<file path="config.mk">
export PLATFORM = asap7
export DESIGN_NAME = mips_harvard_mem_sequencer
export DESIGN_NICKNAME = d
export VERILOG_FILES = /design/src/rtl/mips_harvard_mem_sequencer.sv
export SDC_FILE = /design/constraint.sdc
export NUM_CORES = 1
export LEC_CHECK = 0
export BUFFER_PORTS_ARGS = -buffer_cell BUFx2_ASAP7_75t_R
export CAP_MARGIN = 20
export CORE_UTILIZATION = 44
export CORNER = BC
export DETAILED_ROUTE_END_ITERATION = 6
export PLACE_DENSITY_LB_ADDON = 0.15
export SLEW_MARGIN = 15
export SYNTH_ARGS = -nofsm -noshare
export SYNTH_HDL_FRONTEND = slang
export SYNTH_SLANG_ARGS = --single-unit
</file>
<file path="constraint.sdc">
# times in ps, capacitances in fF
create_clock -name clk -period 260 [get_ports clk]
set_input_delay 52 -clock clk [delete_from_list [all_inputs] [get_ports clk]]
set_output_delay 52 -clock clk [all_outputs]
set_load 1 [all_outputs]
</file>
<file path="src/rtl/mips_harvard_mem_sequencer.sv">
// Serialises each instruction's fetch and optional data access of a Harvard MIPS core
// onto one single-port memory, then releases the core for exactly one clock.
module mips_harvard_mem_sequencer (
   input  logic        clk,
   input  logic        reset,
   input  logic        clk_enable,
   input  logic        cpu_active,
   output logic        cpu_clk_enable,
   input  logic [31:0] cpu_instr_address,
   output logic [31:0] cpu_instr_readdata,
   input  logic [31:0] cpu_data_address,
   input  logic        cpu_data_read,
   input  logic        cpu_data_write,
   input  logic [31:0] cpu_data_writedata,
   output logic [31:0] cpu_data_readdata,
   output logic [31:0] mem_address,
   output logic        mem_read,
   output logic        mem_write,
   output logic [31:0] mem_writedata,
   input  logic [31:0] mem_readdata,
   input  logic        mem_waitrequest,
   output logic [31:0] stall_cycles,
   output logic        protocol_error
);

   typedef enum logic [2:0] {
      FETCH_REQ,
      FETCH_WAIT,
      DATA_REQ,
      DATA_WAIT,
      COMMIT,
      HALTED
   } state_t;

   state_t state, state_next;
   logic   conflict;

   always_ff @(posedge clk or posedge reset) begin
      if (reset) begin
         state <= FETCH_REQ;
      end else begin
         state <= state_next;
      end
   end

   always_comb begin
      state_next     = state;
      mem_address    = 32'h0;
      mem_read       = 1'b0;
      mem_write      = 1'b0;
      mem_writedata  = 32'h0;
      cpu_clk_enable = 1'b0;
      conflict       = 1'b0;
      unique case (state)
         FETCH_REQ: begin
            if (!cpu_active) begin
               state_next = HALTED;
            end else if (clk_enable) begin
               mem_read    = 1'b1;
               mem_address = cpu_instr_address;
               if (!mem_waitrequest) state_next = FETCH_WAIT;
            end
         end
         FETCH_WAIT: state_next = DATA_REQ;
         DATA_REQ: begin
            // A simultaneous read and write is resolved as a read; the write is dropped.
            if (cpu_data_read) begin
               conflict    = cpu_data_write;
               mem_read    = 1'b1;
               mem_address = cpu_data_address;
               if (!mem_waitrequest) state_next = DATA_WAIT;
            end else if (cpu_data_write) begin
               mem_write     = 1'b1;
               mem_address   = cpu_data_address;
               mem_writedata = cpu_data_writedata;
               if (!mem_waitrequest) state_next = COMMIT;
            end else begin
               state_next = COMMIT;
            end
         end
         DATA_WAIT: state_next = COMMIT;
         COMMIT: begin
            cpu_clk_enable = 1'b1;
            state_next     = FETCH_REQ;
         end
         HALTED: state_next = HALTED;
         default: state_next = FETCH_REQ;
      endcase
      // Outputs go quiet the instant reset rises, not at the next edge.
      if (reset) begin
         mem_address    = 32'h0;
         mem_read       = 1'b0;
         mem_write      = 1'b0;
         mem_writedata  = 32'h0;
         cpu_clk_enable = 1'b0;
         conflict       = 1'b0;
      end
   end

   always_ff @(posedge clk or posedge reset) begin
      if (reset) begin
         cpu_instr_readdata <= 32'h0;
         cpu_data_readdata  <= 32'h0;
         stall_cycles       <= 32'h0;
         protocol_error     <= 1'b0;
      end else begin
         if (state == FETCH_WAIT) cpu_instr_readdata <= mem_readdata;
         if (state == DATA_WAIT) cpu_data_readdata <= mem_readdata;
         if ((state != HALTED) && (state != COMMIT)) stall_cycles <= stall_cycles + 32'd1;
         if (conflict) protocol_error <= 1'b1;
      end
   end

endmodule

</file>
After elaboration in Yosys (flattened, before gate mapping)
Cells that the tools add are included.
{"block": "totals", "regBits": 100, "output_inout_bits": 164, "word_cells": 52}
{"block": "classes", "n_addsub": 1, "eq_ne": 11, "mux": 32, "reduce_logical": 3}
{"op": "2-to-1 mux 32 bit", "n": 9}
{"op": "one-hot mux 32 bit (2 select lines)", "n": 1}
{"op": "adder 32 x 1 -> 32 bit, second input constant", "n": 1}
{"op": "2-to-1 mux 3 bit", "n": 7}
{"op": "!= test 3 bit, second input constant", "n": 6}
{"op": "one-hot mux 3 bit (5 select lines)", "n": 1}
{"op": "2-to-1 mux 1 bit", "n": 13}
{"op": "== test 3 x 2 -> 1 bit, second input constant", "n": 2}
{"op": "== test 3 bit, second input constant", "n": 2}
{"op": "AND reduction 4 bit", "n": 1}
{"op": "== test 3 x 1 -> 1 bit, second input constant", "n": 1}
{"op": "logical NOT 3 bit", "n": 1}
{"op": "one-hot mux 1 bit (2 select lines)", "n": 1}
{"op": "logical AND 1 bit", "n": 1}

Logic depth before layout (Yosys ltp)
Gate-level depths: netlist (run 1).
{"block": "depth", "depth_word": 4, "depth_mapped": 7, "ltp_nobuf": 5}

Worst setup path before layout (run 1)
Ideal clock, no wire load.
{"block": "synth_path", "path_kind": "input to output", "startpoint": "input port reset", "endpoint": "output port mem_read", "arrival_ps": 230.2, "required_time_ps": 208.0, "setup_slack_ps": -22.2, "stages": 3, "n_path_buf": 1, "cell_sequence": "INVx1 -> BUFx2 -> OA21x2"}
{"block": "synth_between", "elab_chain_cells": 1}
{"element": "from (decl)", "line_no": "5", "text": "input logic reset,"}
{"element": "2-to-1 mux 1 bit", "line_no": "90", "text": "if (reset) begin"}
{"element": "to (decl)", "line_no": "17", "text": "output logic mem_read,"}
No other way between the ends.

Worst setup path in the final report (run 1)
{"block": "layout_path", "startpoint": "register state[1]", "endpoint": "output port mem_address[28]"}
{"block": "layout_between", "elab_chain_cells": 3, "word_cells_on_any_way": 4, "classes_between": "eq/ne (1); mux (2); reduce/logical (1)"}
{"element": "from (decl)", "line_no": "35", "text": "state_t state, state_next;"}
{"element": "from (signal assigned)", "line_no": "42", "text": "state <= state_next;"}
{"element": "== test 3 x 2 -> 1 bit / logical NOT 3 bit (equally long branches)", "line_no": "54", "text": "unique case (state)"}
{"element": "one-hot mux 32 bit (2 select lines) (*)", "line_no": "54"}
{"element": "2-to-1 mux 32 bit (*)", "line_no": "90"}
{"element": "to (decl)", "line_no": "16", "text": "output logic [31:0] mem_address,"}
Mark *: on every way between the ends. The rest lies on a longest branch, timed or not.

==> results.yml, run 1 <==
status:
  outcome: "finished, violations left"
  failed_checks: "negative setup slack"
worst_hold_path:
  min_to: "cpu_data_readdata[9]"
  min_from: "mem_readdata[9]"
  worstHoldPathCells: 2
  hold_path.class: "input port to flop"
clocking:
  cts.sinks: 100
  worstSkewPairLatency_ps: 51
  cts_root_buffer: "BUFx4"
  clockBufferDepth: 2
  numCtsBuffers: 9
  cts_hold_buffers: 0
  path_clk_slew_ps: 22
  tritoncts: "built"
  cts_htree_levels: 3
sta:
  fin_ws_ps: -10.7
  fin_crit_ps: 271
  hold_ws_ps: 15.1
  tightest_slew_ps: 272
  relSlewSlack_pct: 15.0
  hold_viol: 0
  maxSlewViolCount: 0
  skew_ps: 5.14
  fin_setup_tns_ps: -442
  timing.final.crit_share_pct: 104
  rsz0062_at_grt: "yes"
  setup_viol: 65
  max_freq_mhz: 3690
synthesis:
  ys_ff_latch: 100
  syn_area_sq_um: 78.0
  synth_top_area_share_pct: 48.6
  seq_area_frac_synth_pct: 48.6
  yosys-top-cells-area: "DFFASRHQNx1 (49%), OA21x2 (8.8%), AND2x2 (8.6%)"
  synthArstFlopShare_pct: 100
  ys_warn_count: 1
  synthCells: 563
  ys_types: 26
  synth_ff_type: "DFFASRHQNx1"
  yosys.area.top_type: "DFFASRHQNx1"
  syn_avg_cell_area_sq_um: 0.139
placement:
  port_buffers: 298
  pre_cts_ws_ps: 20.8
  gp_congestion: 0.654
  dp_hpwl_microns: 1580
worst_setup_path:
  cp-end-kind: "primary output"
  rr_endpoint: "stall_cycles[17]"
  r2r_setup_slack_ps: 17
  crit_family: "flip-flops"
  r2r_start: "state[2]"
  arrival_ps: 219
  max_stage_delay_ps: 48
  critical_path_required_ps: 208
  crit_chain: "INVx1 -> AND3x4 -> OA21x2 -> BUFx6f -> AO32x1 -> AND2x2 -> BUFx3"
  crit_buf_inv: 3
  crit_fanout: 9
  slowest_stage: "DFFASRHQNx1"
  critPathKind: "flop to primary output"
  setup.worst_path.start_class: "flop"
  ff2ff_path_depth: 8
final_layout:
  area_delta_synth_final_pct: 42.1
  drive_above_1_share_pct: 58.1
  antenna_cells: 0
  fin_nets: 1106
detailed_routing:
  wl_m3_microns: 958
  drtIter0Drc: 136
  dr.pass1.iters: 4
  wire_per_inst_microns: 1.96
  drtAntennaViolNets: 0
  drc: 0
  vias: 6629
  wl_m2_microns: 661
  routed_wl_microns: 2110
  route.m4.wl_microns: 328
  vias_per_cell: 6.17
die:
  dieArea_sq_um: 234
  die_x_microns: 15.3
  rows: 49
  start_util_pct: 44.4
  io-pin-count: 299
  core_sq_um: 176
  die_h_microns: 15.3
global_route:
  grt_pass1_wl_microns: 3170
  grt_max_degree: 101
  grt_pass1_vias: 6380
  grt.total_usage_pct: 10.8
  grt.overflow.total: 0
run:
  drv_cap: 0
pwr:
  p_leak_nw: 62.9
  ir_drop_v: 0.00555
  power_density_mw_per_mm2: 25400
-- placed cells by master, fill, tap and decap left out, types with 12 or more instances in the layout --
master,instances
AND2x2,77
BUFx6f,12
AO32x1,32
BUFx2,265
NAND2x1,34
INVx1,104
OA21x2,69
TIEHIx1,100
XNOR2x2,24
OR2x2,35
DFFASRHQNx1,100
BUFx3,50
-- metal layers --
metal	up-vias	GRT usage, %	part of all wire (%)
M1	2504	-	-
M2	3422	20.9	31
M3	553	20.6	45
M4	150	6.81	16
M5	0	5.18	7.6
M6	0	0	0
M7	-	0	0
-- synthesized netlist by cell type (all sizes together) (2+ instances only) --
cell,number
AO32,32
OR2,36
AND2,77
NOR2,2
NAND2,34
INV,105
OAI21,7
BUF,32
XNOR2,26
OR3,18
OA21,67
AO21,6
OR4,11
OR5,2
AND3,3
DFFASRHQN,100
-- worst max path at each step --
stage	to	cells after the start	startpoint	slack, ps
CTS	mem_address[19]	7	state[1]	-10
finish	mem_address[28]	7	state[1]	-11
detailed placement	mem_address[5]	5	state[2]	21
global placement	mem_address[8]	5	state[2]	21
global route	mem_address[27]	7	state[1]	-19
floorplan	mem_read	3	reset	18
-- state kept, by name, indices dropped and copies added (netlist names) --
name and cells:
cpu_data_readdata 32, cpu_instr_readdata 32, stall_cycles 32, state 3, protocol_error 1
-- per-stage QoR --
step	instance area (sq um)	power, mW	cells	util (%)
detailed placement	106	2.36	1038	60.2
finish	111	2.81	1074	63.1
global placement	106	2.35	1038	60.2
global route	111	2.92	1074	63.1
CTS	111	2.82	1072	62.9
floorplan	82.3	1.95	662	-
-- power by group --
group | switching (mW) | total [mW] | internal (mW)
logic | 0.606 | 1.44 | 0.830
registers | 0.125 | 0.991 | 0.866
clock network | 0.198 | 0.384 | 0.186
-- area by class of cell --
cell class              count  area [sq um]
clock buffers              13          1.79
clock inverters             3         0.277
fillers                   991          64.9
inverters                 105          4.62
multi-input cells         327          33.5
flip-flops and latches    100          37.9
well taps                  98          2.86
tie cells                 100          4.37
repair buffers            328          25.6
-- cells by family after synthesis --
logic type / synth area share [%]
other: 0.0561
buffers and inverters: 8.90
XOR/XNOR: 5.38
flip-flops: 48.6
AO/OA/AOI/OAI: 15.9
AND/OR/NAND/NOR: 21.2
-- repair_timing --
item	4_1_cts	5_1_grt
endpoints found under the setup margin	65	65
gates resized for setup	51	7
hold endpoints to repair	0	0
setup buffers	10	1
cloned	8	1
pin swaps	5	16
No activity file was read; power rests on OpenSTA's default activity.
==> inputs of run 2 (changes only) <==
- CORE_UTILIZATION: 44 -> 50
- clock period: 260 -> 320 ps (I/O delays scaled with it)
==> results.yml, run 2 (synthesis results as in run 1) <==
detailed_routing:
  drtIter0Drc: 202
  wire_per_inst_microns: 1.95
  routed_wl_microns: 2040
  vias: 6543
  vias_per_cell: 6.27
  dr.pass1.iters: 3
  drc: 0
  drtAntennaViolNets: 0
global_route:
  grt.overflow.total: 0
  grt_max_degree: 101
  grt_pass1_vias: 6540
  grt.total_usage_pct: 11.8
  grt_pass1_wl_microns: 3190
die:
  die_h_microns: 14.5
  die_x_microns: 14.5
  core_sq_um: 151
  dieArea_sq_um: 210
  io-pin-count: 299
  rows: 45
  start_util_pct: 51.7
pwr:
  finalPower_mw: 2.19
  p_leak_nw: 59.0
  power_density_mw_per_mm2: 20400
  ir_drop_v: 0.00574
final_layout:
  final_cell_area_sq_um: 107
  top_regs: "cpu_data_readdata: 32 flops, cpu_instr_readdata: 32 flops, stall_cycles: 32 flops"
  mostFrequentLayoutCells: "BUFx2 (299), INVx1 (104), DFFASRHQNx1 (100), TIEHIx1 (100), AND2x2 (77)"
  fin_util_pct: 71.1
  fin_nets: 1084
  n_fill_cell: 829
  drive_above_1_share_pct: 56.8
  layout_commonest_cell: "BUFx2"
  antenna_cells: 0
  area_delta_synth_final_pct: 37.6
placement:
  port_buffers: 298
  post_dp_cell_area_sq_um: 105
  pre_cts_ws_ps: 37.6
  gp_congestion: 0.695
  dp_hpwl_microns: 1600
run:
  drv_cap: 0
clocking:
  cts_htree_levels: 3
  tritoncts: "built"
  cts_hold_buffers: 0
  path_clk_slew_ps: 22
  cts.sinks: 100
  cts_setup_buffers: 0
  cts_root_buffer: "BUFx4"
  numCtsBuffers: 9
  clockBufferDepth: 2
  worstSkewPairLatency_ps: 50
  cts_resized: 0
worst_setup_path:
  critical_path_required_ps: 256
  arrival_ps: 239
  setup.worst_path.start_class: "flop"
  ff2ff_path_depth: 6
  critPathKind: "flop to primary output"
  cp-end-kind: "primary output"
  crit_fanout: 33
sta:
  maxSlewViolCount: 0
  hold_viol: 0
  setup_viol: 0
  skew_ps: 3.83
  rsz0062_at_grt: "no"
  fin_ws_ps: 16.7
  max_freq_mhz: 3300
  fin_crit_ps: 303
  fin_setup_tns_ps: 0
  relSlewSlack_pct: 46.2
  tightest_slew_ps: 172
  timing.final.crit_share_pct: 94.8
status:
  outcome: "completed"
worst_hold_path:
  hold_path.class: "input port to flop"
  worstHoldPathCells: 2
-- run 2: cell types whose count changed in the layout (fill, tap and decap cells not counted), sizes merged --
cell  before  now
OA21      69   68
INV      108  109
BUF      341  319
-- run 2: worst paths after layout --
kind | slack [ps] | end | from
min in group asynchronous | 56 | stall_cycles[9] | reset
max in group asynchronous | 200 | state[1] | reset
worst max register to register | 65 | stall_cycles[17] | state[2]
worst min-delay path | 27 | cpu_data_readdata[4] | mem_readdata[4]
worst max-delay path | 17 | mem_writedata[23] | state[0]
worst min register to register | 44 | stall_cycles[31] | stall_cycles[31]
-- run 2: stage by stage --
stage               hold WS [ps]  std cells
finish                      27.3       1044
global route                23.3       1044
floorplan                   42.3        662
detailed placement          43.1       1027
global placement            41.7       1027
CTS                         25.3       1043
-- run 2: critical path, cell delays in order (launching register included) --
cell	delay, ps
DFFASRHQNx1	62
AND3x1	31
AND3x1	20
BUFx3	27
AND2x2	24
BUFx2	14
-- run 2: area by class of cell --
class | instances | area [sq um] | area share, %
flip-flops and latches | 100 | 37.9 | 35.3
multi-input cells | 326 | 33.2 | 31.0
repair buffers | 307 | 22.7 | 21.2
inverters | 105 | 4.62 | 4.31
tie cells | 100 | 4.37 | 4.08
well taps | 90 | 2.62 | 2.45
clock buffers | 12 | 1.46 | 1.36
clock inverters | 4 | 0.365 | 0.340
-- run 2: report_power, final --
part	internal [mW]	switching, mW	leakage, nW	total [mW]
Sequential	0.703	0.111	11.6	0.814
Clock	0.122	0.162	1.46	0.284
Combinational	0.613	0.474	45.9	1.09
Total	1.44	0.747	59.0	2.19
-- run 2: per-layer routing --
metal / up-vias / GRT usage [%] / wire length [microns]
M4: 158 / 7.56 / 307
M3: 535 / 22.9 / 945
M7: - / 0 / 0
M1: 2457 / - / -
M2: 3393 / 21.9 / 621
M5: 0 / 6.31 / 162
M6: 0 / 0 / 0
==> inputs of run 3 (changes only) <==
- RECOVER_POWER: not set -> 100
==> results.yml, run 3 (synthesis results as in run 1) <==
die:
  core_sq_um: 151
  rows: 45
  start_util_pct: 51.7
  die_x_microns: 14.5
  io-pin-count: 299
  dieArea_sq_um: 210
  die_h_microns: 14.5
detailed_routing:
  drtAntennaViolNets: 0
  wire_per_inst_microns: 1.96
  drtIter0Drc: 151
  vias: 6596
  wl_m3_microns: 946
  routed_wl_microns: 2050
  wl_m2_microns: 636
  dr.pass1.iters: 4
  drc: 0
  vias_per_cell: 6.32
  route.m4.wl_microns: 301
final_layout:
  fin_nets: 1084
  n_fill_cell: 830
  fin_util_pct: 70.9
  mostFrequentLayoutCells: "BUFx2 (306), INVx1 (104), DFFASRHQNx1 (100), TIEHIx1 (100), AND2x2 (77)"
  area_delta_synth_final_pct: 37.1
  seqCellArea_sq_um: 37.9
  layout_commonest_cell: "BUFx2"
  drive_above_1_share_pct: 56.7
  antenna_cells: 0
  multi_input_area_sq_um: 33.2
  top_regs: "cpu_data_readdata: 32 flops, cpu_instr_readdata: 32 flops, stall_cycles: 32 flops"
worst_setup_path:
  arrival_ps: 238
  critical_path_required_ps: 256
  setup.worst_path.start_class: "flop"
  critPathKind: "flop to primary output"
  crit_fanout: 36
  r2r_setup_slack_ps: 41
  cp-end-kind: "primary output"
sta:
  maxSlewViolCount: 0
  timing.final.crit_share_pct: 94.5
  setup_viol: 0
  tightest_slew_ps: 314
  fin_crit_ps: 302
  hold_viol: 0
  max_freq_mhz: 3310
  skew_ps: 3.77
  rsz0062_at_grt: "no"
  fin_setup_tns_ps: 0
  relSlewSlack_pct: 1.85
placement:
  port_buffers: 298
  gp_congestion: 0.695
  dp_hpwl_microns: 1600
pwr:
  power_density_mw_per_mm2: 20400
  p_leak_nw: 58.2
  ir_drop_v: 0.00578
  finalPower_mw: 2.18
clocking:
  worstSkewPairLatency_ps: 49
  numCtsBuffers: 9
  cts_resized: 0
  cts_setup_buffers: 0
  cts.sinks: 100
  path_clk_slew_ps: 23
  tritoncts: "built"
  cts_hold_buffers: 0
  cts_root_buffer: "BUFx4"
  cts_htree_levels: 3
  clockBufferDepth: 2
global_route:
  grt.total_usage_pct: 11.8
  grt_max_degree: 101
  grt_pass1_wl_microns: 3190
  grt.overflow.total: 0
  grt_pass1_vias: 6540
worst_hold_path:
  hold_path.class: "input port to flop"
run:
  drv_cap: 1
status:
  failed_checks: "max-capacitance violations"
  outcome: "finished, violations left"
## run 3: changes by cell type in the layout (fill, tap and decap cells not counted)
cell	before	now
OR3x2	8	7
BUFx3	5	2
BUFx6f	4	0
BUFx2	299	306
OR3x1	10	11
## run 3: final timing paths
path / start / end / cells after the start
worst max-delay path: state[1] / mem_read / 6
worst min-delay path: mem_readdata[9] / cpu_data_readdata[9] / 2
worst max register to register: state[2] / cpu_data_readdata[14] / 5
worst min register to register: stall_cycles[31] / stall_cycles[31] / 2
max in group asynchronous: reset / cpu_data_readdata[17] / 3
min in group asynchronous: reset / stall_cycles[0] / 3
## run 3: worst max-delay path, stage by stage (launching register included)
cell,delay [ps]
DFFASRHQNx1,44
BUFx2,26
AND4x1,24
BUFx3,30
AND2x2,24
OA21x2,15
BUFx2,14
## run 3: cell type report
type / instances / share of cell area (%)
multi-input cells: 326 / 31.0
clock buffers: 12 / 1.36
well taps: 90 / 2.45
repair buffers: 307 / 21.0
flip-flops and latches: 100 / 35.4
tie cells: 100 / 4.09
clock inverters: 4 / 0.341
inverters: 105 / 4.32
## run 3: metrics by stage
stage                     hold slack (ps)  setup slack, ps  cell area [sq um]  instances
final                                27.2             17.6                107       1044
after global routing                 23.3             9.91                107       1044
after CTS                            25.3             7.05                107       1043
after detailed placement             43.1             37.6                105       1027
after global placement               41.7             42.8                105       1027
after floorplan                      42.3             13.8               82.3        662
## run 3: per-layer routing
| layer | GRT usage (%) | vias up | part of all wire, % |
|---|---|---|---|
| M1 | - | 2457 | - |
| M2 | 21.9 | 3431 | 31 |
| M3 | 22.9 | 549 | 46 |
| M4 | 7.56 | 159 | 15 |
| M5 | 6.31 | 0 | 7.9 |
| M6 | 0 | 0 | 0 |
| M7 | 0 | - | 0 |
## run 3: where the power goes
group          leakage, nW  internal, mW  switching (mW)
registers             11.6         0.705           0.111
logic                 45.2         0.608           0.473
clock network         1.46         0.122           0.162
total                 58.2          1.44           0.746
